### src/rtl/filler_scheduler.sv
// Round-robin scheduler granting one station at a time onto a shared filler FSM.
// Optional macro FILLER_SCHED_PRIORITY_EN switches arbitration to fixed lowest-index priority.
module filler_scheduler #(
  parameter int NUM_REQ        = 4,
  parameter int TIMEOUT_CYCLES = 16,
  parameter int CNT_W          = 8
) (
  input  logic               clk,
  input  logic               rst,
  input  logic               enable,
  input  logic [NUM_REQ-1:0] req,
  input  logic               filler_lleno,
  input  logic               clr_err,
  output logic               startfill,
  output logic [NUM_REQ-1:0] grant,
  output logic [NUM_REQ-1:0] done_pulse,
  output logic [CNT_W-1:0]   fill_count,
  output logic               timeout_err,
  output logic [1:0]         sched_state
);

  // state    | meaning
  // IDLE     | waiting for an enabled request, arbitrates
  // START    | one-cycle startfill to the filler
  // WAIT     | waiting for lleno_flag or timeout
  // COOLDOWN | grant dropped, done_pulse on success, filler returns to idle
  localparam logic [1:0] S_IDLE     = 2'b00;
  localparam logic [1:0] S_START    = 2'b01;
  localparam logic [1:0] S_WAIT     = 2'b10;
  localparam logic [1:0] S_COOLDOWN = 2'b11;

  localparam int IDX_W = $clog2(NUM_REQ);
  localparam int TMR_W = $clog2(TIMEOUT_CYCLES);
  localparam logic [TMR_W-1:0]   TMR_LAST = TMR_W'(TIMEOUT_CYCLES - 1);
  localparam logic [NUM_REQ-1:0] ONE      = NUM_REQ'(1);

  logic [1:0]       state;
  logic [IDX_W-1:0] idx;
  logic [IDX_W-1:0] rr_ptr;
  logic [TMR_W-1:0] timer;
  logic             job_ok;

  logic [IDX_W-1:0] win_idx;
  logic [IDX_W-1:0] cand;
  logic             win_vld;

  always_comb begin
    win_idx = '0;
    win_vld = 1'b0;
    cand    = '0;
`ifdef FILLER_SCHED_PRIORITY_EN
    // Scanning downward leaves the lowest asserted index as the winner.
    for (int i = NUM_REQ - 1; i >= 0; i--) begin
      if (req[i]) begin
        win_idx = IDX_W'(i);
        win_vld = 1'b1;
      end
    end
`else
    // Search starts just past the last served station so every station gets a turn.
    for (int k = 1; k <= NUM_REQ; k++) begin
      cand = IDX_W'((int'(rr_ptr) + k) % NUM_REQ);
      if (!win_vld && req[cand]) begin
        win_idx = cand;
        win_vld = 1'b1;
      end
    end
`endif
  end

  always_ff @(posedge clk) begin
    if (rst) begin
      state       <= S_IDLE;
      idx         <= '0;
      rr_ptr      <= IDX_W'(NUM_REQ - 1);
      timer       <= '0;
      fill_count  <= '0;
      timeout_err <= 1'b0;
      job_ok      <= 1'b0;
    end else begin
      if (clr_err) timeout_err <= 1'b0;
      case (state)
        S_IDLE: begin
          if (enable && win_vld) begin
            idx   <= win_idx;
            state <= S_START;
          end
        end
        S_START: begin
          timer  <= '0;
          job_ok <= 1'b0;
          state  <= S_WAIT;
        end
        S_WAIT: begin
          timer <= timer + 1'b1;
          if (filler_lleno) begin
            state  <= S_COOLDOWN;
            job_ok <= 1'b1;
`ifndef FILLER_SCHED_PRIORITY_EN
            rr_ptr <= idx;
`endif
            if (fill_count != '1) fill_count <= fill_count + 1'b1;
          end else if (timer == TMR_LAST) begin
            // A timeout set overrides a clr_err arriving in the same cycle.
            timeout_err <= 1'b1;
            state       <= S_COOLDOWN;
            job_ok      <= 1'b0;
`ifndef FILLER_SCHED_PRIORITY_EN
            rr_ptr      <= idx;
`endif
          end
        end
        S_COOLDOWN: state <= S_IDLE;
        default:    state <= S_IDLE;
      endcase
    end
  end

  assign startfill   = (state == S_START);
  assign grant       = (state == S_START || state == S_WAIT) ? (ONE << idx) : '0;
  assign done_pulse  = (state == S_COOLDOWN && job_ok) ? (ONE << idx) : '0;
  assign sched_state = state;

endmodule
### config.mk
export PLATFORM = ihp-sg13g2
export DESIGN_NAME = filler_scheduler
export DESIGN_NICKNAME = d
export VERILOG_FILES = /design/src/rtl/filler_scheduler.sv
export SDC_FILE = /design/constraint.sdc
export NUM_CORES = 1
export LEC_CHECK = 0
export BUFFER_PORTS_ARGS = -buffer_cell sg13g2_buf_2
export CAP_MARGIN = 30
export CORE_MARGIN = 30
export CORE_UTILIZATION = 40
export CTS_CLUSTER_SIZE = 7
export DETAILED_ROUTE_END_ITERATION = 10
export PLACE_DENSITY = 0.73
export SETUP_SLACK_MARGIN = 0.1
export SKIP_CTS_REPAIR_TIMING = 1
export SYNTH_ARGS = -nofsm -noshare
export SYNTH_HDL_FRONTEND = slang
export SYNTH_SLANG_ARGS = --single-unit
### constraint.sdc
create_clock -name clk -period 1.1 [get_ports clk]
set_input_delay 0 -clock clk [delete_from_list [all_inputs] [get_ports clk]]
set_output_delay 0 -clock clk [all_outputs]
set_load 0.05 [all_outputs]
# [Word level (Yosys, flattened, before mapping)]
# Cells that the tools add are included.
[totals] output_inout_bits=20 reg_bits=20 in_bits=9 wordCells=74
[op_classes] n_eq_ne=7 n_reduce_logical=17 addsub=6 n_mux=32 shift=1 n_lt_le_gt_ge=4
[op_table] operator="$mux 2" count=9
[op_table] operator="$mux 1" count=14
[op_table] operator="$lt 2x3->1 const B" count=4
[op_table] operator="$add 8x1->8 const B" count=1
[op_table] operator="$bmux 1 s2" count=4
[op_table] operator="$mux 4" count=2
[op_table] operator="$ne 8x8->1 const B" count=1
[op_table] operator="$pmux 2 s4" count=1
[op_table] operator="$pmux 4 s2" count=1
[op_table] operator="$reduce_and 2->1" count=4
[op_table] operator="$logic_and 1x1->1" count=5
[op_table] operator="$add 2x1->2 const B" count=2
[op_table] operator="$add 2x2->2 const B" count=2
[op_table] operator="$add 4x1->4 const B" count=1
[op_table] operator="$eq 2x2->1 const B" count=2
[op_table] operator="$eq 4x4->1 const B" count=1
[op_table] operator="$reduce_bool 2->1" count=2
[op_table] operator="$shl 1x2->4 const A" count=1
[op_table] operator="$logic_not 1->1" count=3
[op_table] operator="$ne 3x3->1 const B" count=1
[op_table] operator="$reduce_and 3->1" count=1
[op_table] operator="$eq 2x1->1 const B" count=1
[op_table] operator="$logic_not 2->1" count=1
[op_table] operator="$ne 2x2->1 const B" count=1
[op_table] operator="2 further kinds" count=2

# [Logic depth before layout (Yosys ltp)]
# Gate-level depths: netlist of the first run.
[depth] word_depth=16 depth_mapped=6 ltp_nobuf=4

# [Least setup slack after synthesis of the first run]
# OpenSTA, ideal clock, no wires.
[synth_path] path_type="reg2out" start="register state[0], in the netlist sched_state[0]" end="output port grant[0]" path_buffers=1 t_arrival_ps=1569 stages_incl_launch_ff=5 path_slack_ps=-469 t_required_ps=1100 cell_sequence="dfrbpq_1 buf_8 nor2b_1 nor2_1 nor3_1"
[synth_via] elab_chain_cells=3
[synth_rtl] item="from (decl)" line="37" text="logic [1:0] state;"
[synth_rtl] item="from (signal assigned)" line="73" text="state <= S_IDLE;"
[synth_rtl] item="from (signal assigned)" line="86" text="state <= S_START;"
[synth_rtl] item="from (signal assigned)" line="92" text="state <= S_WAIT;"
[synth_rtl] item="$eq 2x1->1"
[synth_rtl] item="named net startfill" line="14" text="output logic startfill,"
[synth_rtl] item="$logic_or 1x1->1" line="120" text="assign grant = (state == S_START || state == S_WAIT) ? (ONE << idx) : '0;"
[synth_rtl] item="$mux 4" line="120"
[synth_rtl] item="to (decl)" line="15" text="output logic [NUM_REQ-1:0] grant,"
# The timed path passes the listed nets, and every way through them passes these cells.

# [Worst setup path after layout of the first run]
[layout_path] start="register state[1], in the netlist sched_state[1]" end="output port grant[0]"
[layout_via] elab_chain_cells=3
[layout_rtl] item="$eq 2x1->1 / $eq 2x2->1 (equally long branches)" line="120"
[layout_rtl] item="$logic_or 1x1->1 (*)" line="120"
[layout_rtl] item="$mux 4 (*)" line="120"
# Mark *: on every way between the ends. The rest lies on a longest branch, timed or not.

==> results by stage, run 1 <==
Run status:
- The run finished with clean final reports.

Clock tree:
- The clock reaches the later pin of the worst-skew pair after 0.19 ns.
- The buffer cell driving the clock tree root is sg13g2_buf_4.
- The CTS sink count is 20.
- Buffers inserted during clock tree synthesis total 5.
- The number of buffers on the longest clock path is 2.
- The clock-pin transition on the worst setup and hold timing paths is 0.05 ns.
- The number of levels the H-tree was split into is 2.
- The TritonCTS clock tree is done.

Synth:
- Summing the sequential cell areas from Yosys gives 45.9% of the chip area.
- Synthesis handed over a netlist of 146 instances.
- The cell taking the most area after synthesis is sg13g2_dfrbpq_1.
- The top cell type by area accounts for 45.9% of the synthesized area.
- The post-synthesis sequential element count is 20.
- After synthesis the cells add up to 2130 sq um.
- The most used flip-flop cell after synthesis is sg13g2_dfrbpq_1.
- The unique cell type count in the Yosys netlist is 27.
- The mean area per synthesized cell is 14.6 sq um.
- Yosys instantiated no cell more often than sg13g2_dfrbpq_1.
- The commonest cells after synthesis are sg13g2_dfrbpq_1, sg13g2_nor3_1, sg13g2_nor2_1.
- For this run, the number of Yosys warnings is 1.
- After synthesis, the cell types taking the most area are sg13g2_dfrbpq_1, sg13g2_nor3_1, sg13g2_o21ai_1, sg13g2_nor2_1, sg13g2_nand2_1.

Place:
- In this run the cell area measured after placement is 2610 sq um.
- The weighted congestion reported at the end of routability-driven placement is 0.518.
- The quantity of I/O buffers inserted on ports is 28.
- The half-perimeter wire length after placement is 3.71 mm.

Setup path:
- Walking the worst path, the cells encountered are buf_4 > nor2b_2 > nor2_2 > nor3_2 > buf_8.
- The delay of the slowest cell on the worst path is 0.22 ns.
- The worst setup path is captured at an output pin.
- The end point of the critical path is grant[0].
- The critical path starts at sched_state[1]$_SDFFE_PP0P_.
- The path type of the worst setup path is register to output pin.
- The critical path data required time is 1.10 ns.
- The startpoint identified for the worst register-to-register timing path is fill_count[1]$_SDFFE_PP0P_.
- Of all nets on the critical path, the largest fanout is 8.
- The slowest stage of the critical path is the sg13g2_dfrbpq_2 cell.
- STA puts the critical path data arrival time at 0.97 ns.
- The cell count of the worst reg-to-reg path is 4.
- The nature of the critical path startpoint is a register.
- Across all register-to-register paths, the minimum setup slack is 0.16 ns.
- In this run the critical register-to-register path is captured at fill_count[6]$_SDFFE_PP0P_.

Timing:
- Clock skew on the completed layout was measured at 0.00800 ns.
- The worst pin sits at a relative slew slack of 90.9%.
- The slew at the pin with the worst max-slew slack is 0.229 ns.
- The minimum clock period is 0.969 ns.
- The final setup violation count is 0.
- The final count of hold timing violations came to 0.
- Setup repair after global routing could not meet its margin everywhere.
- The total negative slack for setup checks is 0 ns.
- The max-fanout violation count is 0.
- For this run, the top clock speed supported by timing is 1030 MHz.
- After layout, the worst path uses 88.1% of the clock period.
- The tightest hold path in the finished design has a slack of 0.0587 ns.
- The final-report max-slew violation count came to 0.

Floorplan:
- The area of the die is 17,700 sq um.
- The number of well taps is 0.
- The placeable core area is 5210 sq um.
- 29 I/O pins were placed.
- The floorplan has 19 rows.
- The initial core utilization is 41.0%.
- From left edge to right edge, the die measures 133 um.
- The die height is 133 um.

Global route:
- The maximum number of pins on one net before global-route repair is 9.
- Global routing used 3.62% of the available tracks across all layers.
- The first global-routing pass estimated 7.03 mm of wire.
- The initial antenna violation count is 0.
- The via count of the first global-routing pass came to 1,096.
- The remaining global-route overflow is 0.

Finish:
- For this run, the share of the core covered by cells in the final layout is 54.0%.
- The net count of the finished layout is 217.
- The area of all placed cells without fillers is 2810 sq um.
- Compared with the post-synthesis result, the final layout area differs by 31.8%.
- The share of layout cells above drive strength 1 is 26.0%.
- The filler cells instantiated in the layout total 298.
- 0 antenna diodes ended up in the layout.

Power and ir drop:
- The total power of the final layout is 0.00159 W.
- The leakage dissipation is 162 nW.
- The maximum ir drop on the vdd rail is 3.17 mV.
- Power spread over the standard cell area amounts to 564 nW/um^2.

Drt:
- The average wire per standard cell is 22.9 um.
- The routed wire length is 4.76 mm.
- The DRC marker count from the first detailed-route iteration is 85.
- The number of nets with antenna violations after detailed routing is 0.
- The detailed-router iteration count before antenna repair is 4.
- In the routed design, unresolved DRC markers number 0.
- The total via count in the routed design is 1,200.
- In the routed layout, each cell is associated on average with a via count of 5.77.

Job:
- The max capacitance violation total is 0.

Worst hold path:
- The type of the most critical hold path is primary input to register.
- The worst hold path depth is 3.
[power by group]
group / switching [W] / internal [W] / total, W
Sequential: 0.0000285 / 0.00101 / 0.00104
Clock: 0.000168 / 0.000188 / 0.000355
Combinational: 0.000117 / 0.0000777 / 0.000195
[area by class of cell]
cell class / count / area [sq um] / share of cell area [%]
Clock buffer: 7 / 87.1 / 3.10
Inverter: 11 / 59.9 / 2.13
Multi-Input combinational cell: 109 / 1110 / 39.6
Sequential cell: 20 / 985 / 35.0
Tie cell: 20 / 145 / 5.16
Timing Repair Buffer: 41 / 421 / 15.0
[flip-flops by register name, indices dropped and copies added (netlist names)]
signal	cells
timer	4
idx	2
timeout_err	1
sched_state	2
fill_count	8
rr_ptr	2
job_ok	1
[cells by family after synthesis]
family / share of synthesized area (%)
AO/OA/AOI/OAI: 12.2
XOR/XNOR: 1.36
buffers and inverters: 5.27
flip-flops: 45.9
other: 0.340
AND/OR/NAND/NOR: 35.0
[worst min-delay path by stage]
stage	startpoint	slack, ns	endpoint
6_report	filler_lleno	0.06	timeout_err$_SDFF_PP0_
5_1_grt	filler_lleno	0.05	timeout_err$_SDFF_PP0_
4_1_cts	rst	-0.01	sched_state[1]$_SDFFE_PP0P_
3_5_place_dp	rst	0.19	sched_state[1]$_SDFFE_PP0P_
3_3_place_gp	rst	0.19	sched_state[1]$_SDFFE_PP0P_
2_1_floorplan	filler_lleno	0.15	timeout_err$_SDFF_PP0_
[cells in the final DEF (no fill, tap or decap), drive strengths merged]
master       synthesis  layout
a21o                 2       2
a22oi                3       3
nor2                13      13
nor3                16      16
or3                  1       1
buf                  5      47
nor4                 3       3
nand2b               6       6
dfrbpq              20      20
a221oi               2       2
a21oi                8       8
inv                 11      11
nand3b               3       3
xnor2                1       1
tiehi                1      20
o21ai               11      11
and3                 2       2
nand3                8       8
and2                 3       3
xor2                 1       1
nand2               12      12
nor2b                6       6
and4                 3       3
dlygate4sd3          0       1
or2                  2       2
nand4                3       3
[per-stage QoR]
step / setup WS, ns / cells
2_1_floorplan: 0.0406 / 165
3_3_place_gp: 0.163 / 196
3_5_place_dp: 0.112 / 196
4_1_cts: 0.0284 / 203
5_1_grt: 0.0603 / 208
6_report: 0.131 / 208
[critical path: cells and delay by family, from the launching register on]
family | cells | cell delay, ns
flip-flops | 1 | 0.22
buffers and inverters | 2 | 0.24
AND/OR/NAND/NOR | 3 | 0.33
[layer usage]
metal / share of wire (%) / vias up / global-route usage, % / wire, um
Metal1: - / 628 / - / -
Metal2: 60 / 535 / 9.85 / 2860
Metal3: 37 / 33 / 5.17 / 1750
Metal4: 2.7 / 4 / 0 / 130
Metal5: 0.23 / - / 0 / 11
Note: power is estimated with default switching activity, not from simulation.
==> run 2: changes to the inputs <==
MAX_ROUTING_LAYER = Metal4   (was default)
SKIP_LAST_GASP = 1   (was default)
==> run 2 against run 1 <==
  * Die area unchanged
  * Setup slack improved by 0.0057 ns
  * Cell count unchanged
  * Largest cell class unchanged
  * Highest routed layer is now Metal4
==> results by stage, run 2 (synthesis gave the netlist of run 1 again) <==
Power and ir drop:
- For this design the total switching power over the nets is 0.000309 W.
- For this design the ratio of total power to cell area is 562 nW/um^2.
- Per report_power, the combinational group accounts for 12.3% of the total.
- The leakage dissipation is 162 nW.
- Across the VDD grid, the largest voltage drop is 3.16 mV.
- The internal power summed over all cells is 0.00127 W.
- In this run, the clock network consumes 22.3% of the power.
- The share of total power consumed by net switching is 19.5%.
- The part of the power in registers is 65.5%.

Timing:
- Headroom to the max-slew limit came out at 91.2%.
- The max-fanout violation count was 0.
- The slew at the pin with the worst max-slew slack is 0.220 ns.
- The final count of hold timing violations is 0.
- The total negative slack for setup checks is 0 ns.
- Across the routed clock network, the largest skew measured is 0.00624 ns.
- Subtracting the final worst setup slack from the clock period gives 0.963 ns.
- Setup repair after global routing could not meet its margin everywhere.
- The share of the cycle needed by the critical path after routing is 87.5%.
- The final-report max-slew violation count was 0.
- Setup violations remaining at the end of the flow were counted as 0.
- The maximum clock rate is 1040 MHz.
- The worst hold slack is 0.0623 ns.

Place:
- The placed instances occupy a cell area of 2610 sq um.
- In this run the tool buffered the top-level ports with 28 buffer cells.
- Routability-driven placement finished with a final weighted congestion of 0.656.
- The wire-length estimate of the detail-placed layout is 3.71 mm.

Global route:
- The initial antenna violation count is 0.
- In the global route stage, overall resource usage came out at 5.03%.
- The wire length of the first global-routing pass is 7.07 mm.
- The via count of the first global-routing pass is 1,099.
- The remaining global-route overflow is 0.
- The maximum number of pins on one net before global-route repair is 9.

Finish:
- The share of layout cells above drive strength 1 is 26.0%.
- The flip-flop count of the largest register, all copies and words added is 8.
- Leaving out fill and tap cells, the most frequent cell in the layout is sg13g2_buf_2.
- The largest register by flop count is fill_count.
- Fill cells in the final layout number 298.
- The number of diodes added for antenna fixing is 0.
- The top cell types in the final layout, fill and taps aside, are sg13g2_buf_2, sg13g2_tiehi, sg13g2_dfrbpq_1.
- Once layout is done, the placed cells without fillers occupy 2810 sq um.
- The net count of the finished layout is 217.
- The utilization after layout is 54.0%.
- The area growth from synthesis to layout is 31.8%.
- The largest registers in the layout are fill_count x8, timer x4.

Setup path:
- The path type of the worst setup path is register to output pin.
- The nature of the critical path startpoint is a register.
- Data on the critical path arrives at its endpoint at 0.96 ns.
- For the worst setup path, the data required time is 1.10 ns.
- The capturing element type of the critical path is an output pin.
- Along the worst path, the maximum fanout reaches 8.

Floorplan:
- In this run the standard cell core region covers 5210 sq um.
- For this configuration, the core starts out at a cell density of 41.0%.
- For this design the top-level I/O count stands at 29.
- The die is 133 um tall.
- The total number of placement rows is 19.
- The die covers 17,700 sq um.
- From left edge to right edge, the die measures 133 um.
- The number of well taps is 0.

Clock tree:
- The later-pin clock latency in the skew report is 0.19 ns.
- The clock drives 20 sinks.
- The buffer cell driving the clock tree root is sg13g2_buf_4.
- After clock tree synthesis, the clock-pin slew on the worst setup and hold paths is 0.04 ns.
- The H-tree was split into 2 levels.
- The TritonCTS buffer count is 5.
- The number of buffers on the longest clock path is 2.
- The TritonCTS clock tree is done.

Drt:
- The total via count in the routed design is 1,175.
- Dividing the detail-routed wire length by the instance count gives 22.8 um.
- The count of unresolved DRC violations after routing is 0.
- The DRC marker count from the first detailed-route iteration is 92.
- The number of nets with antenna violations after detailed routing is 0.
- The detailed-router iteration count before antenna repair is 4.
- After detailed routing, the number of vias per cell comes to 5.65.
- The routed wire length is 4.74 mm.

Run status:
- The flow ran to the end, and the final reports show no timing, DRC or antenna violations.

Worst hold path:
- The tightest min-delay check is of the primary input to register type.

Job:
- Max-cap violations in this run came to 0.
==> run 2: cell counts in the layout (fill, tap and decap cells not counted) <==
Identical to the previous run, type by type.
==> run 2: stage by stage <==
step	setup WS, ns	cells	total power (W)
2_1_floorplan	0.0406	165	0.00117
3_3_place_gp	0.163	196	0.00121
3_5_place_dp	0.112	196	0.00122
4_1_cts	0.0284	203	0.00157
5_1_grt	0.0605	208	0.00165
6_report	0.137	208	0.00158
==> run 2: final timing paths <==
check	from	endpoint	slack (ns)	cells after the start
worst max-delay path	sched_state[1]$_SDFFE_PP0P_	grant[0]	0.14	5
worst min-delay path	filler_lleno	timeout_err$_SDFF_PP0_	0.06	3
worst max register to register	fill_count[1]$_SDFFE_PP0P_	fill_count[6]$_SDFFE_PP0P_	0.16	4
worst min register to register	job_ok$_SDFFE_PP0P_	job_ok$_SDFFE_PP0P_	0.33	2
==> run 2: cell type report <==
| type | count | area (sq um) | area share (%) |
|---|---|---|---|
| inverter | 11 | 59.9 | 2.13 |
| timing repair buffer | 41 | 421 | 15.0 |
| clock buffer | 7 | 87.1 | 3.10 |
| tie | 20 | 145 | 5.16 |
| multi-input combinational | 109 | 1110 | 39.6 |
| sequential | 20 | 985 | 35.0 |
==> run 2: metal layers <==
metal / routed length [um] / vias to the layer above / global-route usage, % / share of wire (%)
Metal1: - / 628 / - / -
Metal2: 2870 / 522 / 9.90 / 61
Metal3: 1740 / 25 / 5.15 / 37
Metal4: 132 / 0 / 0 / 2.8
Metal5: 0 / - / - / 0
==> run 2: critical path, cell delays in order, from the launching register on <==
cell	delay [ns]
sg13g2_dfrbpq_2	0.22
sg13g2_buf_4	0.11
sg13g2_nor2b_2	0.08
sg13g2_nor2_2	0.10
sg13g2_nor3_2	0.15
sg13g2_buf_8	0.13
==> run 2: power by group through the flow <==
stage / Combinational (W) / Sequential [W] / Clock [W]
after detailed placement: 0.000172 / 0.00105 / 0
after CTS: 0.000173 / 0.00103 / 0.000367
after floorplan: 0.000115 / 0.00105 / 0
final: 0.000194 / 0.00104 / 0.000352
after global routing: 0.000212 / 0.00104 / 0.000396
after global placement: 0.000167 / 0.00104 / 0
==> run 3: changes to the inputs <==
REMOVE_ABC_BUFFERS = 1   (was default)
==> run 3 against run 2 <==
  * Clock power shrank 9.1%
  * Maximum frequency shrank 4.1%
  * Sequential power about the same
  * Design area decreased by 4.1%
  * Via count is 2.0% lower
  * Largest power group unchanged
==> results by stage, run 3 (synthesis gave the netlist of run 1 again) <==
Run status:
- The run finished with clean final reports.

Place:
- The half-perimeter wire length after placement is 3.64 mm.
- The weighted congestion reported at the end of routability-driven placement is 0.670.
- The quantity of I/O buffers inserted on ports is 28.

Drt:
- The number of nets with antenna violations after detailed routing is 0.
- The routed wire length is 4.58 mm.
- The first detailed-routing pass took 4 iterations.
- The uppermost layer routed is Metal4.
- The average wire per standard cell is 22.4 um.
- The detailed router placed 1,152 vias in this run.
- After detailed routing, the number of remaining DRC violations is 0.
- The per-cell via count in the routed design is 5.62.
- Summed over all nets, wire length on Metal4 after detailed routing comes to 205 um.
- For this block, the initial DRC count from the detailed router was 43.
- After detailed routing, the wire length on Metal2 is 2.51 mm.
- Wire segments on Metal3 add up to 1.87 mm in the final route.

Timing:
- The final-report max-slew violation count came to 0.
- Across the routed clock network, the largest skew measured is 0.00369 ns.
- The max-fanout violation count is 0.
- The maximum clock rate is 996 MHz.
- Hold is met by 0.0130 ns.
- Measured against its own limit, the worst slew margin works out to 86.0%.
- The minimum clock period is 1.00 ns.
- Setup repair after global routing could not meet its margin everywhere.
- Setup violations remaining at the end of the flow were counted as 0.
- In the finished design, the share of the clock period the worst path needs comes to 91.3%.
- The slew at the pin with the worst max-slew slack is 0.351 ns.
- The final count of hold timing violations is 0.

Setup path:
- The capturing element type of the critical path is an output pin.
- For the worst setup path, the data required time is 1.10 ns.
- The critical path goes through nor2b_1 > nor2_2 > nor3_1 > buf_4.
- The arrival time of the worst setup path is 1.00 ns.
- The worst register-to-register path begins at sched_state[0]$_SDFFE_PP0P_.
- The delay of the slowest cell on the worst path is 0.21 ns.
- The cell family contributing the most delay on the critical path is simple AND/OR/NAND/NOR gates.
- Together, buffers and inverters on the worst path number 1.
- The path type of the worst setup path is register to output pin.
- In this run the critical register-to-register path is captured at fill_count[4]$_SDFFE_PP0P_.
- For the worst flop-to-flop path, the logic depth is 5.
- The worst setup path is launched from a register.
- The setup slack of the most critical reg-to-reg path is 0.1 ns.
- The worst-path cell with the longest stage delay is sg13g2_nor2b_1.
- The maximum fanout count along the critical path is 5.

Floorplan:
- The die is 133 um wide.
- The total number of placement rows is 19.
- In this run the count of I/O pins placed on the die edge is 29.
- The number of well taps is 0.
- For this configuration, the core starts out at a cell density of 41.0%.
- The die is 133 um tall.
- The die covers 17,700 sq um.
- The placeable core area is 5210 sq um.

Finish:
- The number of antenna diodes in the final layout is 0.
- In the final layout, the registers with the most flip-flops are fill_count x8, timer x4.
- The area growth from synthesis to layout is 26.4%.
- The register with the most flip-flops in the layout has 8 of them.
- More flip-flops sit in one register than any other, and that register is fill_count.
- After the last flow step, the layout net total stands at 216.
- Cells with a size suffix above 1 make up 22.0% of the layout.
- The top cell types in the final layout, fill and taps aside, are sg13g2_buf_2, sg13g2_tiehi, sg13g2_dfrbpq_1.
- The most common library cell in the layout ignoring fill and taps is sg13g2_buf_2.
- For this run, the share of the core covered by cells in the final layout is 51.8%.

Job:
- Across the run, the number of max-cap violations was 0.

Clock tree:
- The root buffer cell chosen for the clock tree is sg13g2_buf_4.
- Clock tree synthesis inserted a total of 5 buffers.
- TritonCTS built the clock tree.
- The H-tree generated during clock tree synthesis spans 2 levels.
- The CTS sink count is 20.
- The clock passes through at most 2 buffers.
- Clock-pin slew was measured on the worst setup and hold paths at 0.04 ns.
- The later pin in the worst-skew pair is clocked with a latency of 0.18 ns.

Global route:
- The via count of the first global-routing pass came to 1,106.
- Global routing used 4.76% of the available tracks.
- Entering global routing, the biggest net connects 9 pins.
- The remaining global-route overflow is 0.
- The wire length of the first global-routing pass is 6.83 mm.
- The initial antenna violation count is 0.

Power and ir drop:
- Power comes to 0.00152 W.
- Power spread over the standard cell area amounts to 564 nW/um^2.
- Summed over all cells, the static leakage comes to 166 nW.
- VDD sags by at most 4.75 mV.

Worst hold path:
- The hold path endpoint is job_ok$_SDFFE_PP0P_.
- In this run the worst hold path is classified as primary input to register.
- The origin of the worst min-delay path is rst.
- The worst hold path depth is 2.
run 3: cell types whose count changed in the layout (fill, tap and decap cells not counted):
cell	delta
sg13g2_nor3_1	+6
sg13g2_nor3_2	-6
sg13g2_buf_8	-2
sg13g2_nor2_1	+2
sg13g2_nor2_2	-2
sg13g2_buf_1	-1
sg13g2_buf_2	+1
sg13g2_dfrbpq_1	-1
sg13g2_dfrbpq_2	+1
sg13g2_dlygate4sd3_1	-1
sg13g2_nor2b_1	+1
sg13g2_nor2b_2	-1
run 3: worst max-delay path by stage:
| stage | startpoint | end | slack, ns | depth (start not counted) |
|---|---|---|---|---|
| after CTS | sched_state[1]$_SDFFE_PP0P_ | grant[1] | 0.004 | 5 |
| final | sched_state[1]$_SDFFE_PP0P_ | grant[1] | 0.1 | 4 |
| after floorplan | sched_state[0]$_SDFFE_PP0P_ | grant[0] | -0.53 | 3 |
| after detailed placement | sched_state[0]$_SDFFE_PP0P_ | fill_count[2]$_SDFFE_PP0P_ | 0.13 | 4 |
| after global placement | sched_state[0]$_SDFFE_PP0P_ | fill_count[2]$_SDFFE_PP0P_ | 0.15 | 4 |
| after global routing | sched_state[1]$_SDFFE_PP0P_ | grant[1] | 0.006 | 4 |
run 3: power breakdown:
part,switching (W),internal [W],total (W)
registers,0.0000223,0.00101,0.00103
clock network,0.000153,0.000167,0.000320
logic,0.000113,0.0000604,0.000174
run 3: area by class of cell:
type,count,area [sq um]
Fill cell,315,2510
Sequential cell,20,987
Inverter,11,59.9
Clock buffer,5,72.6
Tie cell,20,145
Timing Repair Buffer,40,374
Multi-Input combinational cell,109,1060
run 3: per-stage QoR:
step                      cell area, sq um  setup TNS [ns]  worst slack, ns  instances
after floorplan                       2220           -3.26           -0.534        160
after global placement                2520               0            0.152        195
after detailed placement              2520               0            0.133        195
after CTS                             2600               0          0.00444        200
after global routing                  2700               0          0.00561        205
final                                 2700               0           0.0960        205
run 3: per-layer routing:
layer / GRT usage [%] / vias to the layer above
Metal1: - / 623
Metal2: 9.12 / 489
Metal3: 5.07 / 40
Metal4: 0 / 0
Metal5: - / -
